==> config.mk <==
export PLATFORM = ihp-sg13g2
export DESIGN_NAME = pipeline_bubble_ctrl
export DESIGN_NICKNAME = d
export VERILOG_FILES = /design/src/rtl/cpu_ctrl_pkg.sv /design/src/rtl/sat_counter.sv /design/src/rtl/pipeline_bubble_ctrl.sv
export SDC_FILE = /design/constraint.sdc
export NUM_CORES = 1
export LEC_CHECK = 0
export BUFFER_PORTS_ARGS = -buffer_cell sg13g2_buf_2
export CORE_MARGIN = 20
export CORE_UTILIZATION = 29
export CTS_BUF_LIST = sg13g2_buf_2
export DETAILED_ROUTE_END_ITERATION = 6
export PLACE_DENSITY_LB_ADDON = 0.08
export SYNTH_ARGS = -nofsm -noshare
export SYNTH_HDL_FRONTEND = slang
export SYNTH_SLANG_ARGS = --single-unit
==> constraint.sdc <==
create_clock -name clk -period 4.3 [get_ports clk]
set_clock_uncertainty 0.15 [all_clocks]
set_input_delay 0.86 -clock clk [delete_from_list [all_inputs] [get_ports clk]]
set_output_delay 0.86 -clock clk [all_outputs]
set_load 0.01 [all_outputs]
==> src/rtl/cpu_ctrl_pkg.sv <==
// Shared encodings for the CPU pipeline control blocks: controller states,
// zero-mux select values and the bundle of stage-control outputs.
package cpu_ctrl_pkg;

  localparam int REG_ADDR_W_DEF = 3;

  typedef enum logic [1:0] {
    ST_RUN   = 2'd0,
    ST_FLUSH = 2'd1,
    ST_WAIT  = 2'd2
  } ctrl_state_e;

  localparam logic ZSEL_PASS   = 1'b0;
  localparam logic ZSEL_BUBBLE = 1'b1;

  typedef struct packed {
    logic pc_write;
    logic if_id_write;
    logic id_ex_write;
    logic ex_mem_write;
    logic if_id_zsel;
    logic id_ex_zsel;
  } ctrl_out_t;

endpackage

==> src/rtl/sat_counter.sv <==
// Saturating up-counter with synchronous clear (clear beats increment)
// and asynchronous active-low reset.
module sat_counter #(
  parameter int W = 8
) (
  input  logic         clk,
  input  logic         rst_n,
  input  logic         i_inc,
  input  logic         i_clr,
  output logic [W-1:0] o_count
);

  logic [W-1:0] r_count;

  // Count up to all-ones and hold there; never wraps.
  always_ff @(posedge clk or negedge rst_n) begin
    if (!rst_n) begin
      r_count <= '0;
    end else if (i_clr) begin
      r_count <= '0;
    end else if (i_inc && (r_count != {W{1'b1}})) begin
      r_count <= r_count + W'(1);
    end else begin
      r_count <= r_count;
    end
  end

  assign o_count = r_count;

endmodule

==> src/rtl/pipeline_bubble_ctrl.sv <==
// Pipeline hazard controller: load-use stall, taken-branch squash, memory-busy
// freeze, bubble counting and sticky memory timeout detection.
module pipeline_bubble_ctrl
  import cpu_ctrl_pkg::*;
#(
  parameter int REG_ADDR_W     = REG_ADDR_W_DEF,
  parameter int BRANCH_PENALTY = 2,
  parameter int MEM_TIMEOUT    = 255,
  parameter int CNT_W          = 16
) (
  input  logic                  clk,
  input  logic                  rst_n,
  input  logic [REG_ADDR_W-1:0] i_id_rs,
  input  logic [REG_ADDR_W-1:0] i_id_rt,
  input  logic                  i_id_uses_rt,
  input  logic                  i_ex_mem_read,
  input  logic [REG_ADDR_W-1:0] i_ex_rd,
  input  logic                  i_branch_taken,
  input  logic                  i_mem_busy,
  input  logic                  i_count_clear,
  output logic                  o_pc_write,
  output logic                  o_if_id_write,
  output logic                  o_id_ex_write,
  output logic                  o_ex_mem_write,
  output logic                  o_if_id_zero_sel,
  output logic                  o_id_ex_zero_sel,
  output logic [CNT_W-1:0]      o_bubble_count,
  output logic                  o_mem_timeout
);

  localparam logic [3:0] FLUSH_INIT = 4'(BRANCH_PENALTY - 1);
  localparam bit         HAS_FLUSH  = (BRANCH_PENALTY > 1);
  localparam logic [7:0] TO_LAST    = 8'(MEM_TIMEOUT - 1);

  ctrl_state_e r_state;
  ctrl_state_e r_ret_state;
  ctrl_state_e w_eff_state;
  logic [3:0]  r_flush_rem;
  logic        r_mem_timeout;
  logic        w_load_use;
  logic        w_bubble;
  logic [7:0]  w_wait_cnt;
  ctrl_out_t   w_out;

  assign w_load_use = i_ex_mem_read && (i_ex_rd != '0) &&
                      ((i_ex_rd == i_id_rs) || (i_id_uses_rt && (i_ex_rd == i_id_rt)));

  // The cycle memory frees up already behaves as the state WAIT interrupted.
  assign w_eff_state = (r_state == ST_WAIT) ? r_ret_state : r_state;

  // Stage enable / zero-mux decode from effective state and live inputs.
  always_comb begin
    w_out = '0;
    if (!rst_n) begin
      w_out.if_id_zsel = ZSEL_BUBBLE;
      w_out.id_ex_zsel = ZSEL_BUBBLE;
    end else if (i_mem_busy) begin
      w_out = '0;
    end else begin
      w_out.pc_write     = 1'b1;
      w_out.if_id_write  = 1'b1;
      w_out.id_ex_write  = 1'b1;
      w_out.ex_mem_write = 1'b1;
      case (w_eff_state)
        ST_FLUSH: begin
          w_out.if_id_zsel = ZSEL_BUBBLE;
          w_out.id_ex_zsel = ZSEL_PASS;
        end
        ST_RUN: begin
          if (i_branch_taken) begin
            w_out.if_id_zsel = ZSEL_BUBBLE;
            w_out.id_ex_zsel = ZSEL_BUBBLE;
          end else if (w_load_use) begin
            w_out.pc_write    = 1'b0;
            w_out.if_id_write = 1'b0;
            w_out.if_id_zsel  = ZSEL_PASS;
            w_out.id_ex_zsel  = ZSEL_BUBBLE;
          end else begin
            w_out.if_id_zsel = ZSEL_PASS;
            w_out.id_ex_zsel = ZSEL_PASS;
          end
        end
        default: w_out = '0;
      endcase
    end
  end

  // Controller state: WAIT remembers where to resume, FLUSH counts down squashes.
  always_ff @(posedge clk or negedge rst_n) begin
    if (!rst_n) begin
      r_state     <= ST_RUN;
      r_ret_state <= ST_RUN;
      r_flush_rem <= 4'd0;
    end else if (i_mem_busy) begin
      r_state     <= ST_WAIT;
      r_ret_state <= w_eff_state;
    end else begin
      case (w_eff_state)
        ST_FLUSH: begin
          if (r_flush_rem <= 4'd1) begin
            r_state     <= ST_RUN;
            r_flush_rem <= 4'd0;
          end else begin
            r_state     <= ST_FLUSH;
            r_flush_rem <= r_flush_rem - 4'd1;
          end
        end
        ST_RUN: begin
          if (i_branch_taken && HAS_FLUSH) begin
            r_state     <= ST_FLUSH;
            r_flush_rem <= FLUSH_INIT;
          end else begin
            r_state <= ST_RUN;
          end
        end
        default: r_state <= ST_RUN;
      endcase
    end
  end

  assign w_bubble = (w_out.if_id_zsel || w_out.id_ex_zsel) && !i_mem_busy;

  sat_counter #(.W(CNT_W)) u_bubble_cnt (
    .clk    (clk),
    .rst_n  (rst_n),
    .i_inc  (w_bubble),
    .i_clr  (i_count_clear),
    .o_count(o_bubble_count)
  );

  sat_counter #(.W(8)) u_wait_cnt (
    .clk    (clk),
    .rst_n  (rst_n),
    .i_inc  (i_mem_busy),
    .i_clr  (!i_mem_busy),
    .o_count(w_wait_cnt)
  );

  // Sticky timeout: sets on the busy cycle that brings the wait count to the limit.
  always_ff @(posedge clk or negedge rst_n) begin
    if (!rst_n) begin
      r_mem_timeout <= 1'b0;
    end else if (i_count_clear) begin
      r_mem_timeout <= 1'b0;
    end else if (i_mem_busy && (w_wait_cnt >= TO_LAST)) begin
      r_mem_timeout <= 1'b1;
    end else begin
      r_mem_timeout <= r_mem_timeout;
    end
  end

  assign o_pc_write       = w_out.pc_write;
  assign o_if_id_write    = w_out.if_id_write;
  assign o_id_ex_write    = w_out.id_ex_write;
  assign o_ex_mem_write   = w_out.ex_mem_write;
  assign o_if_id_zero_sel = w_out.if_id_zsel;
  assign o_id_ex_zero_sel = w_out.id_ex_zsel;
  assign o_mem_timeout    = r_mem_timeout;

endmodule

==> ihp-sg13g2_excerpts/config.mk <==
# From ihp-sg13g2/config.mk (excerpt)
# A value set with ?= is a default, which the design's own settings replace.
export DONT_USE_CELLS += \
sg13g2_lgcp_1 \
sg13g2_sighold \
sg13g2_slgcp_1 \
sg13g2_dfrbp_2
export MIN_ROUTING_LAYER    ?= Metal2
export MAX_ROUTING_LAYER    ?= Metal5
==> ihp-sg13g2_excerpts/tech.lef <==
# From ihp-sg13g2/lef/sg13g2_tech.lef (excerpt)
LAYER Metal2
  TYPE ROUTING ;
  DIRECTION VERTICAL ;
  PITCH 0.48 ;
  WIDTH 0.20 ;
END Metal2
LAYER Metal3
  TYPE ROUTING ;
  DIRECTION HORIZONTAL ;
  PITCH 0.42 ;
  WIDTH 0.20 ;
END Metal3
LAYER Metal4
  TYPE ROUTING ;
  DIRECTION VERTICAL ;
  PITCH 0.48 ;
  WIDTH 0.20 ;
END Metal4
LAYER Metal5
  TYPE ROUTING ;
  DIRECTION HORIZONTAL ;
  PITCH 0.42 ;
  WIDTH 0.20 ;
END Metal5
# From ihp-sg13g2/lef/sg13g2_stdcell.lef (excerpt)
SITE CoreSite
  CLASS CORE ;
  SIZE 0.48 BY 3.78 ;
END CoreSite
==> ihp-sg13g2_excerpts/setRC.tcl <==
# From ihp-sg13g2/setRC.tcl (excerpt)
# kohm/um and pF/um, for estimates until the routed wires are extracted.
set_layer_rc -layer Metal2 -resistance 2.53519E-03 -capacitance 1.69121E-04
set_layer_rc -layer Metal3 -resistance 1.54329E-03 -capacitance 1.82832E-04
set_layer_rc -layer Metal4 -resistance 6.31424E-04 -capacitance 1.66454E-04
set_layer_rc -layer Metal5 -resistance 6.84051E-04 -capacitance 8.57431E-05
set_wire_rc -signal -resistance 2.07259E-03 -capacitance 1.73072E-04
set_wire_rc -clock -resistance 2.48603E-03 -capacitance 1.44812E-04
==> ihp-sg13g2_excerpts/cells.lib <==
/* An excerpt, not the whole library; the values are those that the flow read. It holds, for a
   selection of cell families, the type with the most total area after synthesis of run 1. It also
   covers part of the worst setup path after layout of run 1. Delay tables are given for some arcs
   of that path. Where several tables fit an arc's edges, the slowest sets its delay; tables that
   set no delay on this path are left out. The other tables are samples, cut to their first index
   points. Other cells, attributes and tables are omitted. */
/* ihp-sg13g2/lib/sg13g2_stdcell_typ_1p20V_25C.lib */
library (sg13g2_stdcell_typ_1p20V_25C) {
  delay_model : table_lookup;
  capacitive_load_unit (1,pf);
  leakage_power_unit : "1pW";
  time_unit : "1ns";
  voltage_unit : "1V";
  input_threshold_pct_fall : 50;
  input_threshold_pct_rise : 50;
  nom_temperature : 25;
  nom_voltage : 1.2;
  output_threshold_pct_fall : 50;
  output_threshold_pct_rise : 50;
  slew_lower_threshold_pct_fall : 20;
  slew_lower_threshold_pct_rise : 20;
  slew_upper_threshold_pct_fall : 80;
  slew_upper_threshold_pct_rise : 80;
  operating_conditions (sg13g2_stdcell_typ_1p20V_25C) {
    process : 1;
    temperature : 25;
    voltage : 1.2;
  }
  lu_table_template (TIMING_DELAY_7x7ds1) {
    variable_1 : input_net_transition;
    variable_2 : total_output_net_capacitance;
  }
  power_lut_template (passive_POWER_7x1ds1) {
    variable_1 : input_transition_time;
  }
  cell (sg13g2_a21oi_1) {
    area : 9.072;
    cell_leakage_power : 114.477;
    pin (Y) {
      direction : "output";
      function : "!((A1*A2)+B1)";
      timing () {
        related_pin : "A2";
        timing_sense : negative_unate;
        timing_type : combinational;
        cell_rise (TIMING_DELAY_7x7ds1) {
          index_1 ("0.0186, 0.0966, 0.174, 0.3294, 0.6408, 1.263, 2.5074");
          index_2 ("0.001, 0.0234, 0.039, 0.0648, 0.108, 0.18, 0.3");
          values ( \
            "0.0549455, 0.186451, 0.276798, 0.42621, 0.675843, 1.09195, 1.7847", \
            "0.0831245, 0.219637, 0.310125, 0.459486, 0.709508, 1.12567, 1.81979", \
            "0.100136, 0.247476, 0.338835, 0.488364, 0.738427, 1.15533, 1.84734", \
            "0.12236, 0.296557, 0.393826, 0.546295, 0.796906, 1.21322, 1.90683", \
            "0.149599, 0.375366, 0.487611, 0.654506, 0.914106, 1.33362, 2.02739", \
            "0.180584, 0.486707, 0.627909, 0.826543, 1.11728, 1.56075, 2.26428", \
            "0.221985, 0.635455, 0.826465, 1.08257, 1.43728, 1.94731, 2.70578" \
          );
        }
      }
    }
    pin (A1) {
      direction : "input";
      capacitance : 0.00301392;
    }
    pin (A2) {
      direction : "input";
      capacitance : 0.00304949;
    }
    pin (B1) {
      direction : "input";
      capacitance : 0.00287829;
    }
  }
  cell (sg13g2_dfrbpq_1) {
    area : 48.9888;
    cell_leakage_power : 510.516;
    pin (Q) {
      direction : "output";
      function : "IQ";
    }
    pin (CLK) {
      direction : "input";
      capacitance : 0.00276968;
      internal_power () {
        rise_power (passive_POWER_7x1ds1) {
          index_1 ("0.0186, 0.0966, 0.174");
          values ( \
            "0.0110468, 0.0106605, 0.0106869" \
          );
        }
      }
    }
    pin (D) {
      direction : "input";
      capacitance : 0.00141962;
    }
    pin (RESET_B) {
      direction : "input";
      capacitance : 0.00508666;
    }
    ff (IQ,IQN) {
      clear : "RESET_B'";
      clocked_on : "CLK";
      next_state : "D";
    }
  }
  cell (sg13g2_o21ai_1) {
    area : 9.072;
    cell_leakage_power : 126.64;
    pin (Y) {
      direction : "output";
      function : "!((A1+A2)*B1)";
    }
    pin (A1) {
      direction : "input";
      capacitance : 0.00337155;
    }
    pin (A2) {
      direction : "input";
      capacitance : 0.0033406;
    }
    pin (B1) {
      direction : "input";
      capacitance : 0.00320963;
    }
  }
  cell (sg13g2_xnor2_1) {
    area : 14.5152;
    pin (Y) {
      direction : "output";
      function : "!(A^B)";
      timing () {
        related_pin : "A";
        timing_sense : positive_unate;
        timing_type : combinational;
        when : "B";
        cell_rise (TIMING_DELAY_7x7ds1) {
          index_1 ("0.0186, 0.0966, 0.174, 0.3294, 0.6408, 1.263, 2.5074");
          index_2 ("0.001, 0.0234, 0.039, 0.0648, 0.108, 0.18, 0.3");
          values ( \
            "0.0729248, 0.140903, 0.184162, 0.255574, 0.375121, 0.574498, 0.906366", \
            "0.10391, 0.172873, 0.216345, 0.287862, 0.407449, 0.606753, 0.939012", \
            "0.125105, 0.195179, 0.238819, 0.31038, 0.43007, 0.62939, 0.961544", \
            "0.155739, 0.228027, 0.271689, 0.343391, 0.463161, 0.66248, 0.994477", \
            "0.198068, 0.277419, 0.320882, 0.392566, 0.512153, 0.711541, 1.04369", \
            "0.25358, 0.345386, 0.390384, 0.462101, 0.581458, 0.78095, 1.11214", \
            "0.325783, 0.438232, 0.486742, 0.560578, 0.68154, 0.882217, 1.21422" \
          );
        }
      }
    }
    pin (A) {
      direction : "input";
      capacitance : 0.00562179;
    }
    pin (B) {
      direction : "input";
      capacitance : 0.00508831;
    }
  }
}
# == Yosys cells after proc, flatten, opt, wreduce, memory -nomap -nowiden ==
# Cells that the tools add are included.
# totals
ff_bits,33
elab_cells,61
# op_classes
n_addsub,3
order_cmp,2
n_eq_ne,8
mux,24
n_bitwise,1
n_reduce_logical,17
# op_table
op,count
$mux 16,2
$add 16x1->16 const B,1
$mux 8,2
$ne 16x16->1 const B,1
$mux 2,7
$mux 4,3
$pmux 2 s2,3
$add 8x1->8 const B,1
$ge 8x8->1 const B,1
$ne 8x8->1 const B,1
$pmux 4 s2,1
$logic_and 1x1->1,7
$eq 3x3->1,2
$mux 6,1
$reduce_bool 2->1,3
$mux 1,5
$le 4x1->1 const B,1
$sub 4x1->4 const B,1
$reduce_and 3->1,1
$reduce_bool 3->1,1
$eq 2x1->1 const B,1
$eq 2x2->1 const B,1
$logic_not 2->1,1
$logic_or 1x1->1,2
5 further kinds,5

# == Longest topological paths before layout ==
# Gate-level depths: netlist of run 1.
# depth
ltp_word,14
mapped_depth,8

# == Modules after synthesis ==
# Synthesis of run 1 repeated with hierarchy kept, for this count alone.
# unflattened
cells_unflattened,207
hier_area_um2,3245.9
# modules_own_cells
mod,instances,cells_per_inst,area_each_um2
sat_counter (u_bubble_cnt),1,89,1466.0
pipeline_bubble_ctrl,1,75,1059.6
sat_counter (u_wait_cnt),1,43,720.3

# == Worst setup path before layout of run 1 ==
# OpenSTA, ideal clock, no wires.
# synth_timing
path_kind,input to output
from,input i_mem_busy
to,output o_pc_write
arrival_ps,1566
required_ps,3290
slack_ps,1724
path_stages,6
n_path_buf,3
cell_sequence,buf_1 -> inv_1 -> buf_1 -> and3_1 -> and2_1 -> buf_1
# synth_between
elab_chain_len,2
# synth_rtl
element,line,source
"start, declared",pipeline_bubble_ctrl.sv:19,"input logic i_mem_busy,"
$mux 6,pipeline_bubble_ctrl.sv:57,end else if (i_mem_busy) begin
$mux 4,pipeline_bubble_ctrl.sv:54,if (!rst_n) begin
"end, declared",pipeline_bubble_ctrl.sv:21,"output logic o_pc_write,"
# No other way between the ends.

# == Final worst setup path of run 1 ==
# layout_timing
from,input i_ex_rd[1]
to,output o_pc_write
# layout_between
elab_chain_len,9
# layout_rtl
element,line,source
"start, declared",pipeline_bubble_ctrl.sv:17,"input logic [REG_ADDR_W-1:0] i_ex_rd,"
$eq 3x3->1,pipeline_bubble_ctrl.sv:46,((i_ex_rd == i_id_rs) || (i_id_uses_rt && (i_ex_rd == i_id_rt)));
$logic_and 1x1->1,pipeline_bubble_ctrl.sv:46,
$logic_or 1x1->1,pipeline_bubble_ctrl.sv:46,
$logic_and 1x1->1 (*),pipeline_bubble_ctrl.sv:45,assign w_load_use = i_ex_mem_read && (i_ex_rd != '0) &&
$mux 2 (*),pipeline_bubble_ctrl.sv:73,end else if (w_load_use) begin
$mux 2 (*),pipeline_bubble_ctrl.sv:70,if (i_branch_taken) begin
$pmux 2 s2 (*),pipeline_bubble_ctrl.sv:64,case (w_eff_state)
$mux 6 (*),pipeline_bubble_ctrl.sv:57,
$mux 4 (*),pipeline_bubble_ctrl.sv:54,
# Every way passes the cells marked *; elsewhere a longest branch is shown, timed or not.

# == Use of the excerpt's cells after synthesis of run 1 ==
# synth_cell_usage
lib_cell,count,total_area_um2
dfrbpq_1,33,1616.6
o21ai_1,24,217.7
a21oi_1,19,172.4
xnor2_1,6,87.1
types not in the excerpt (25),133,1290.0
total,215,3383.8

# == Worst setup path after layout of run 1, arc by arc ==
# Extracted parasitics: loads include the wires, and delays are computed at the effective capacitance, not at the whole load.
# layout_launch
path_kind,input to output
input_arrival_ns,0.8600
# layout_arcs
lib_cell,arc,edge_in_out,input_wire_delay_ns,input_transition_ns,fanout,load_pF,arc_delay_ns
buf_2,A->X,rise->rise,0.0001,0.0002,3,0.0171,0.0717
xnor2_1,A->Y,rise->rise,0.0002,0.0443,1,0.0035,0.0908
nand4_1,D->Y,rise->fall,0.0000,0.0601,2,0.0105,0.1729
a21oi_1,A2->Y,fall->rise,0.0001,0.1478,3,0.0157,0.1886
nand2_1,A->Y,rise->fall,0.0002,0.1608,1,0.0043,0.0827
and2_1,B->X,fall->fall,0.0000,0.0598,2,0.0082,0.0988
buf_2,A->X,fall->fall,0.0001,0.0360,1,0.0137,0.0862
# layout_capture
arrival_ns,1.6526
required_ns,3.2900
slack_ns,1.6374

==> flow_summary.json, run 1 <==
{
  "routed_wl_um": 6776,
  "fin_nets": 282,
  "portBuffers": 38,
  "power.leakage_nw": 456.5,
  "grt_max_degree": 9,
  "syn_nets": 231,
  "dr.pass1.iters": 4,
  "start_kind": "input port",
  "fin_util_pct": 34.92,
  "n_fill_cell": 738,
  "total_power_mw": 0.6059,
  "drv_slew": 0,
  "grt_pass1_vias": 1731,
  "grt_overflow_total": 0,
  "synthCells": 215,
  "place_congestion": 0.5004,
  "arrival_ns": 1.65,
  "rsz0062_at_grt": "no",
  "rows": 27,
  "final_common_cell": "buf_2",
  "dp_hpwl_um": 5215,
  "drtIter0Drc": 110,
  "grt_pass1_wl_um": 10920,
  "mostFrequentLayoutCells": "buf_2 (47), dfrbpq_1 (33), o21ai_1 (24), nand2_1 (22), a21oi_1 (19)",
  "tns_ns": 0,
  "avgSynthCellArea_um2": 15.74,
  "placed_cell_area_um2": 3712,
  "cts.sinks": 33,
  "drv_fanout": 0,
  "drive_above_1_share_pct": 18.45,
  "taps": 0,
  "avgRoutedWirePerCell_um": 25.00,
  "tightest_slew_ns": 0.2789,
  "peakVddDrop_mv": 1.210,
  "cts_made_buffers": 9,
  "cts_setup_buffers": 0,
  "critPathKind": "in -> out",
  "report.final.setup_viol": 0,
  "slew_headroom_pct": 88.88,
  "syn_area_um2": 3384,
  "ys_ff_latch": 33,
  "n_antenna_cell": 0,
  "io_pins": 39,
  "vias": 1607,
  "hold_viol": 0,
  "drc_errors": 0,
  "hp-class": "reg -> reg",
  "core_um2": 10970,
  "grt_usage_pct": 4.563,
  "cp_max_fo": 3,
  "ctsResizeCount": 0,
  "finalCritPeriodShare_pct": 61.92,
  "fmax_mhz": 375.6,
  "clkTransAtPathRegs_ns": 0.05,
  "die_w_um": 148.0,
  "synth.distinct_cells": 29,
  "synth_ff_type": "dfrbpq_1",
  "fp.dieH_um": 148.0,
  "cts_tree": "done",
  "status": "complete, no violations",
  "holdBufCountCts": 0,
  "ant_nets": 0,
  "syn_to_final_growth_pct": 13.24,
  "fp.dieArea_um2": 21910,
  "critPathCaptureType": "output pin",
  "root_buffer": "buf_2",
  "insertion_delay_ns": 0.26,
  "seq_area_frac_synth_pct": 47.78,
  "power_density_nw_per_um2": 158.1,
  "cap_violations": 0,
  "ys_warn_count": 1,
  "final_area_um2": 3832,
  "cts.path.max_buffers": 2,
  "antenna_found_initial": 0,
  "h-tree-depth": 3,
  "start_util_pct": 30.84,
  "viasPerCell": 5.930,
  "hold_ws_ns": 0.1479,
  "post-route-min-period_ns": 2.663,
  "crit_required_ns": 3.29
}
[path summary, 6_finish.rpt]
kind                                     start  slack (ns)  cells after the start                        to
worst min register to register   o_mem_timeout        0.15                      2             o_mem_timeout
min in group asynchronous                rst_n        0.67                      1  u_bubble_cnt.o_count[15]
worst max register to register  r_ret_state[0]        2.62                      7  u_bubble_cnt.o_count[11]
worst max-delay path                i_ex_rd[1]        1.64                      7                o_pc_write
max in group asynchronous                rst_n        2.80                      3            r_flush_rem[1]
worst min-delay path             o_mem_timeout        0.15                      2             o_mem_timeout
[synthesized netlist by cell type, drive strengths merged, types with 3 or more instances]
cell type / instances / share of area [%]
nand4: 6 / 1.9
nor2b: 7 / 1.9
o21ai: 24 / 6.4
nand2: 22 / 4.7
or3: 8 / 3.0
mux2: 6 / 3.2
a21oi: 19 / 5.1
nor2: 17 / 3.6
and2: 8 / 2.1
nand3: 9 / 2.4
and4: 4 / 1.8
inv: 8 / 1.3
buf: 10 / 3.1
nand2b: 4 / 1.1
nor3: 9 / 2.6
and3: 3 / 1.1
xnor2: 6 / 2.6
dfrbpq: 33 / 48
a21o: 5 / 1.9
[worst max-delay path, stage by stage]
cell	delay, ns
buf_2	0.07
xnor2_1	0.09
nand4_1	0.17
a21oi_1	0.19
nand2_1	0.08
and2_1	0.10
buf_2	0.09
[report_power, final]
part	total [mW]	switching (mW)	internal, mW
Combinational	0.0505	0.0293	0.0212
Sequential	0.430	0.00753	0.423
Clock	0.125	0.0784	0.0461
[state kept, by name, indices dropped and copies added, names as in the netlist]
signal / count
u_wait_cnt.o_count: 8
r_flush_rem: 4
r_state: 2
o_mem_timeout: 1
r_ret_state: 2
u_bubble_cnt.o_count: 16
[per-layer routing]
layer | up-vias | wire length [µm] | global-route usage (%)
Metal5 | - | 0 | 0
Metal3 | 10 | 2859 | 6.817
Metal2 | 715 | 3881 | 12.09
Metal1 | 882 | - | -
Metal4 | 0 | 35 | 0
[kinds of logic (layout without fill, tap and decap cells)]
family | count (synthesis) | count (layout) | synth area share, %
compound gates | 51 | 51 | 14.53
xor+xnor | 6 | 6 | 2.574
buf+inv | 18 | 74 | 4.343
flops | 33 | 33 | 47.78
mux | 6 | 6 | 3.217
simple gates | 101 | 101 | 27.56
[cell type report]
type | instances | area, µm² | area share, %
Inverter | 8 | 43.55 | 1.136
Sequential cell | 33 | 1617 | 42.19
Timing Repair Buffer | 50 | 431.8 | 11.27
Clock inverter | 7 | 38.10 | 0.9943
Clock buffer | 9 | 81.65 | 2.131
Multi-Input combinational cell | 164 | 1620 | 42.28
[per-stage QoR]
stage | instances | setup slack (ns)
2_1_floorplan | 215 | 1.724
3_3_place_gp | 255 | 1.641
3_5_place_dp | 255 | 1.651
4_1_cts | 271 | 1.646
5_1_grt | 271 | 1.516
6_report | 271 | 1.637
(Power assumes the default switching activity.)
==> inputs of run 2 (changes only) <==
ABC_AREA = 1   (was default)
clock period = 2.1 ns   (was 4.3 ns; I/O delays follow)
==> flow_summary.json, run 2 <==
{
  "slew_headroom_pct": 90.87,
  "hold_ws_ns": 0.1280,
  "place_congestion": 0.5103,
  "mostFrequentLayoutCells": "buf_2 (50), inv_1 (48), nand2_1 (47), dfrbpq_1 (32), nor2_1 (30)",
  "synth_top_cell_by_area": "dfrbpq_1",
  "drive_above_1_share_pct": 18.59,
  "report.final.setup_viol": 0,
  "cts.path.max_buffers": 2,
  "crit_cells": 12,
  "routed_wl_um": 6457,
  "largest_reg_flops": 16,
  "worstReg2RegStart": "u_bubble_cnt.o_count[2]",
  "drc_errors": 0,
  "finalCritPeriodShare_pct": 91.62,
  "synth_ff_type": "dfrbpq_1",
  "grt_overflow_total": 0,
  "cts_made_buffers": 9,
  "drt-metal2-wl_um": 3461,
  "start_kind": "flop",
  "io_pins": 39,
  "critPathCaptureType": "flop",
  "insertion_delay_ns": 0.25,
  "taps": 0,
  "hold_depth": 2,
  "cts.sinks": 33,
  "fin_util_pct": 35.82,
  "fin_ws_ns": 0.1759,
  "n_fill_cell": 737,
  "synth.distinct_cells": 20,
  "viasPerCell": 5.304,
  "synthMostInstantiatedCell": "nand2_1",
  "slowest_stage": "dfrbpq_1",
  "rr_worst_depth": 12,
  "drtIter0Drc": 79,
  "syn_to_final_growth_pct": 17.71,
  "wl_metal3_um": 2955,
  "grt_max_degree": 9,
  "fp.dieH_um": 146.8,
  "drv_slew": 0,
  "antenna_found_initial": 0,
  "path_cells": "inv_1 -> nor3_2 -> nand4_1 -> buf_2 -> nor3_2 -> nand4_1 -> nor3_2 -> nand3_1 -> nand2_2 -> buf_2 -> nand3_1 -> nand2_1",
  "peakVddDrop_mv": 3.403,
  "root_buffer": "buf_2",
  "tightest_slew_ns": 0.2290,
  "syn_nets": 258,
  "hp-class": "reg -> reg",
  "final_common_cell": "buf_2",
  "grt_pass1_wl_um": 10380,
  "cp-startpoint": "u_bubble_cnt.o_count[2]",
  "fin_nets": 323,
  "place_inst": 287,
  "clkTransAtPathRegs_ns": 0.06,
  "fp.dieArea_um2": 21560,
  "cts_tree": "done",
  "avgSynthCellArea_um2": 13.68,
  "dr.pass1.iters": 4,
  "arrival_ns": 1.91,
  "core_um2": 10880,
  "tns_ns": 0,
  "power_density_nw_per_um2": 356.3,
  "hold_viol": 0,
  "cp_top_family": "simple AND/OR/NAND/NOR gates",
  "synth_top_area_share_pct": 48.85,
  "seq_area_frac_synth_pct": 48.85,
  "crit_buf_inv": 3,
  "rsz0062_at_grt": "no",
  "start_util_pct": 30.43,
  "min_from": "r_flush_rem[3]",
  "power.leakage_nw": 443.8,
  "crit_required_ns": 2.09,
  "n_antenna_cell": 0,
  "grt_usage_pct": 4.341,
  "yosys-top-cells-count": "nand2_1 (47), inv_1 (41), dfrbpq_1 (33)",
  "portBuffers": 38,
  "fmax_mhz": 519.7,
  "rows": 27,
  "post-route-min-period_ns": 1.924,
  "status": "complete, no violations",
  "layoutNonFillerInstCount": 312,
  "synthCells": 242,
  "ys_ff_latch": 33,
  "syn_area_um2": 3309,
  "cpMostUsedCell": "nor3_2",
  "die_w_um": 146.8,
  "preCtsSetupSlack_ns": 0.1119,
  "critical_path.max_stage_delay_ns": 0.22,
  "drv_fanout": 0,
  "cp_max_fo": 8,
  "ant_nets": 0,
  "critPathKind": "reg -> reg",
  "ys_warn_count": 1,
  "metal4_length_um": 41,
  "cap_violations": 0,
  "synthTopCellsByArea": "dfrbpq_1 (49%), nand2_1 (10%), inv_1 (6.7%)",
  "dp_hpwl_um": 4982,
  "grt_pass1_vias": 1690,
  "h-tree-depth": 3,
  "vias": 1655,
  "avgRoutedWirePerCell_um": 20.70
}
run 2: changes by cell type after synthesis, moves of 8 or more:
cell     previous run  this run
and2_1              8         0
inv_1               8        41
nand2_1            22        47
nand3_1             9        19
nor2_1             17        30
nor3_1              8        16
o21ai_1            24         8
run 2: layer usage:
metal | GRT usage (%) | share of wire, %
Metal4 | 0 | 0.63
Metal5 | 0 | 0
Metal3 | 7.043 | 46
Metal2 | 10.76 | 54
run 2: path summary, 6_finish.rpt:
check / end / slack, ns
worst max-delay path: u_bubble_cnt.o_count[4] / 0.18
worst min-delay path: r_flush_rem[3] / 0.13
worst max register to register: u_bubble_cnt.o_count[4] / 0.18
worst min register to register: r_flush_rem[3] / 0.13
max in group asynchronous: u_bubble_cnt.o_count[6] / 0.88
min in group asynchronous: r_flush_rem[0] / 0.25
run 2: layout make-up:
cell class	instances	area [µm²]	share of cell area, %
clock buffer	9	81.65	2.096
clock inverter	7	38.10	0.9781
inverter	41	223.2	5.729
multi-input combinational	160	1403	36.00
sequential	33	1618	41.55
timing repair buffer	62	531.6	13.65
run 2: cell families (layout without fill, tap and decap cells):
group	after synthesis	after routing	synth area share (%)
compound gates	26	26	7.561
xor+xnor	6	6	2.632
buf+inv	49	119	8.772
flops	33	33	48.85
simple gates	128	128	32.18
run 2: tightest hold or removal path: cells and delay by family, from the launching register on:
kind	cells	cell delay, ns
AOI/OAI and AO/OA	1	0.03
DFF	1	0.19
buffers and inverters	1	0.03
run 2: metrics by stage:
step	cell area [µm²]	power [mW]
2_1_floorplan	3309	1.071
3_3_place_gp	3698	1.149
5_1_grt	3896	1.463
3_5_place_dp	3698	1.148
4_1_cts	3818	1.398
6_report	3896	1.388
run 2: power breakdown:
part	switching [mW]	total [mW]	internal, mW
Sequential	0.0227	0.936	0.913
Clock	0.159	0.254	0.0943
Combinational	0.124	0.198	0.0743
run 2: what timing repair did:
action	in CTS	in global routing
gates resized for setup	0	4
setup buffers	0	9
hold buffers	0	0
setup endpoints to repair	0	15
==> inputs of run 3 (changes only) <==
ABC_AREA = default   (was 1)
==> flow_summary.json, run 3 (synthesized netlist as in run 1, its figures left out) <==
{
  "crit_required_ns": 1.53,
  "routed_wl_um": 6632,
  "p_int_mw": 1.005,
  "start_util_pct": 30.84,
  "dr.pass1.iters": 4,
  "fp.dieH_um": 148.0,
  "grt_max_degree": 9,
  "tns_ns": 0,
  "hp-class": "reg -> reg",
  "ant_nets": 0,
  "syn_to_final_growth_pct": 13.67,
  "hold_viol": 0,
  "hold_ws_ns": 0.1460,
  "rows": 27,
  "final_common_cell": "buf_2",
  "critPathCaptureType": "output pin",
  "drtIter0Drc": 71,
  "final_area_um2": 3847,
  "dp_hpwl_um": 5165,
  "grt_usage_pct": 4.314,
  "io_pins": 39,
  "clkPwrFrac_pct": 20.2,
  "placed_cell_area_um2": 3727,
  "switchingPower_mw": 0.2302,
  "slowest_stage": "a21oi_1",
  "cap_violations": 0,
  "h-tree-depth": 3,
  "sequentialPowerShare_pct": 71.3,
  "grt_pass1_wl_um": 10260,
  "largest_reg_flops": 16,
  "holdBufCountCts": 0,
  "drive_above_1_share_pct": 18.32,
  "root_buffer": "buf_2",
  "path_cells": "buf_2 -> xnor2_1 -> nand4_1 -> a21oi_1 -> nand2_1 -> and2_1 -> buf_2",
  "critical_path.max_stage_delay_ns": 0.18,
  "grt_pass1_vias": 1602,
  "drc_errors": 0,
  "mostFrequentLayoutCells": "buf_2 (47), dfrbpq_1 (33), o21ai_1 (24), nand2_1 (22), a21oi_1 (19)",
  "grt_overflow_total": 0,
  "peakVddDrop_mv": 2.763,
  "cpMostUsedCell": "buf_2",
  "ctsResizeCount": 0,
  "report.final.setup_viol": 0,
  "fin_util_pct": 35.05,
  "cp_max_fo": 3,
  "power_density_nw_per_um2": 321.2,
  "antenna_found_initial": 0,
  "tightest_slew_ns": 0.2578,
  "insertion_delay_ns": 0.25,
  "crit_buf_inv": 2,
  "portBuffers": 38,
  "p_sw_share_pct": 18.63,
  "drv_slew": 0,
  "post-route-min-period_ns": 1.783,
  "arrival_ns": 1.21,
  "layoutNonFillerInstCount": 273,
  "finalCritPeriodShare_pct": 84.92,
  "viasPerCell": 5.879,
  "vias": 1605,
  "cp_top_family": "simple AND/OR/NAND/NOR gates",
  "n_antenna_cell": 0,
  "n_fill_cell": 734,
  "slew_headroom_pct": 89.72,
  "fp.dieArea_um2": 21910,
  "cts_tree": "done",
  "place_inst": 257,
  "cts.sinks": 33,
  "die_w_um": 148.0,
  "fmax_mhz": 560.8,
  "start_kind": "input port",
  "fin_nets": 284,
  "cts.path.max_buffers": 2,
  "taps": 0,
  "core_um2": 10970,
  "p_comb_share_pct": 8.5,
  "drv_fanout": 0,
  "rsz0062_at_grt": "no",
  "cts_setup_buffers": 0,
  "avgRoutedWirePerCell_um": 24.29,
  "place_congestion": 0.5002,
  "clkTransAtPathRegs_ns": 0.05,
  "critPathKind": "in -> out",
  "status": "complete, no violations",
  "cts_made_buffers": 9,
  "power.leakage_nw": 455.9
}
[run 3: changes by cell type in the layout (fill, tap and decap cells not counted), moves of 4 or more]
cell	before	now
nand2_1	47	22
nand3_1	19	9
nor3_1	16	8
a21oi_1	12	19
nand2b_1	0	4
a21o_1	0	4
inv_1	48	15
buf_1	20	14
o21ai_1	8	24
nor2_1	30	17
mux2_1	0	6
nor2b_1	2	7
and2_1	0	8
or3_1	1	8
[run 3: final cells by class]
cell class              count  area, µm²  share of cell area [%]
flip-flops and latches     33       1617                   42.03
repair buffers             52      446.3                   11.60
inverters                   8      43.55                   1.132
clock inverters             7      38.10                  0.9906
multi-input cells         164       1620                   42.12
clock buffers               9      81.65                   2.123
[run 3: stage by stage]
step / setup WS [ns] / power (mW)
after detailed placement: 0.2270 / 1.001
after global placement: 0.2858 / 1.003
after global routing: 0.2229 / 1.282
final: 0.3167 / 1.235
after floorplan: 0.4035 / 0.9559
after CTS: 0.3173 / 1.247
[run 3: power groups by stage]
stage	logic, mW	clock network, mW	registers, mW
after floorplan	0.0628	0	0.893
after global placement	0.106	0	0.896
after detailed placement	0.106	0	0.896
after CTS	0.107	0.260	0.880
after global routing	0.118	0.283	0.881
final	0.105	0.249	0.881
[run 3: path summary, 6_finish.rpt]
path,startpoint,end,slack [ns],cells past startpoint
max,i_ex_rd[0],o_if_id_write,0.32,7
min,o_mem_timeout,o_mem_timeout,0.15,2
max reg2reg,u_bubble_cnt.o_count[0],u_bubble_cnt.o_count[14],0.50,7
min reg2reg,o_mem_timeout,o_mem_timeout,0.15,2
max in group asynchronous,rst_n,u_wait_cnt.o_count[1],0.92,4
min in group asynchronous,rst_n,r_ret_state[0],0.27,1
[run 3: worst reg2reg max path: stages (launching register included)]
cell and delay, ns:
dfrbpq_1 0.26, and4_2 0.24, nand4_1 0.16, nor3_2 0.10, a21o_2 0.16, buf_1 0.14
nand3_1 0.10, a221oi_1 0.16
[run 3: layer usage]
metal | up-vias | global-route usage [%] | routed length, µm
Metal5 | - | 0 | 0
Metal4 | 0 | 0 | 48
Metal3 | 10 | 6.914 | 2892
Metal2 | 708 | 10.82 | 3691
Metal1 | 887 | - | -
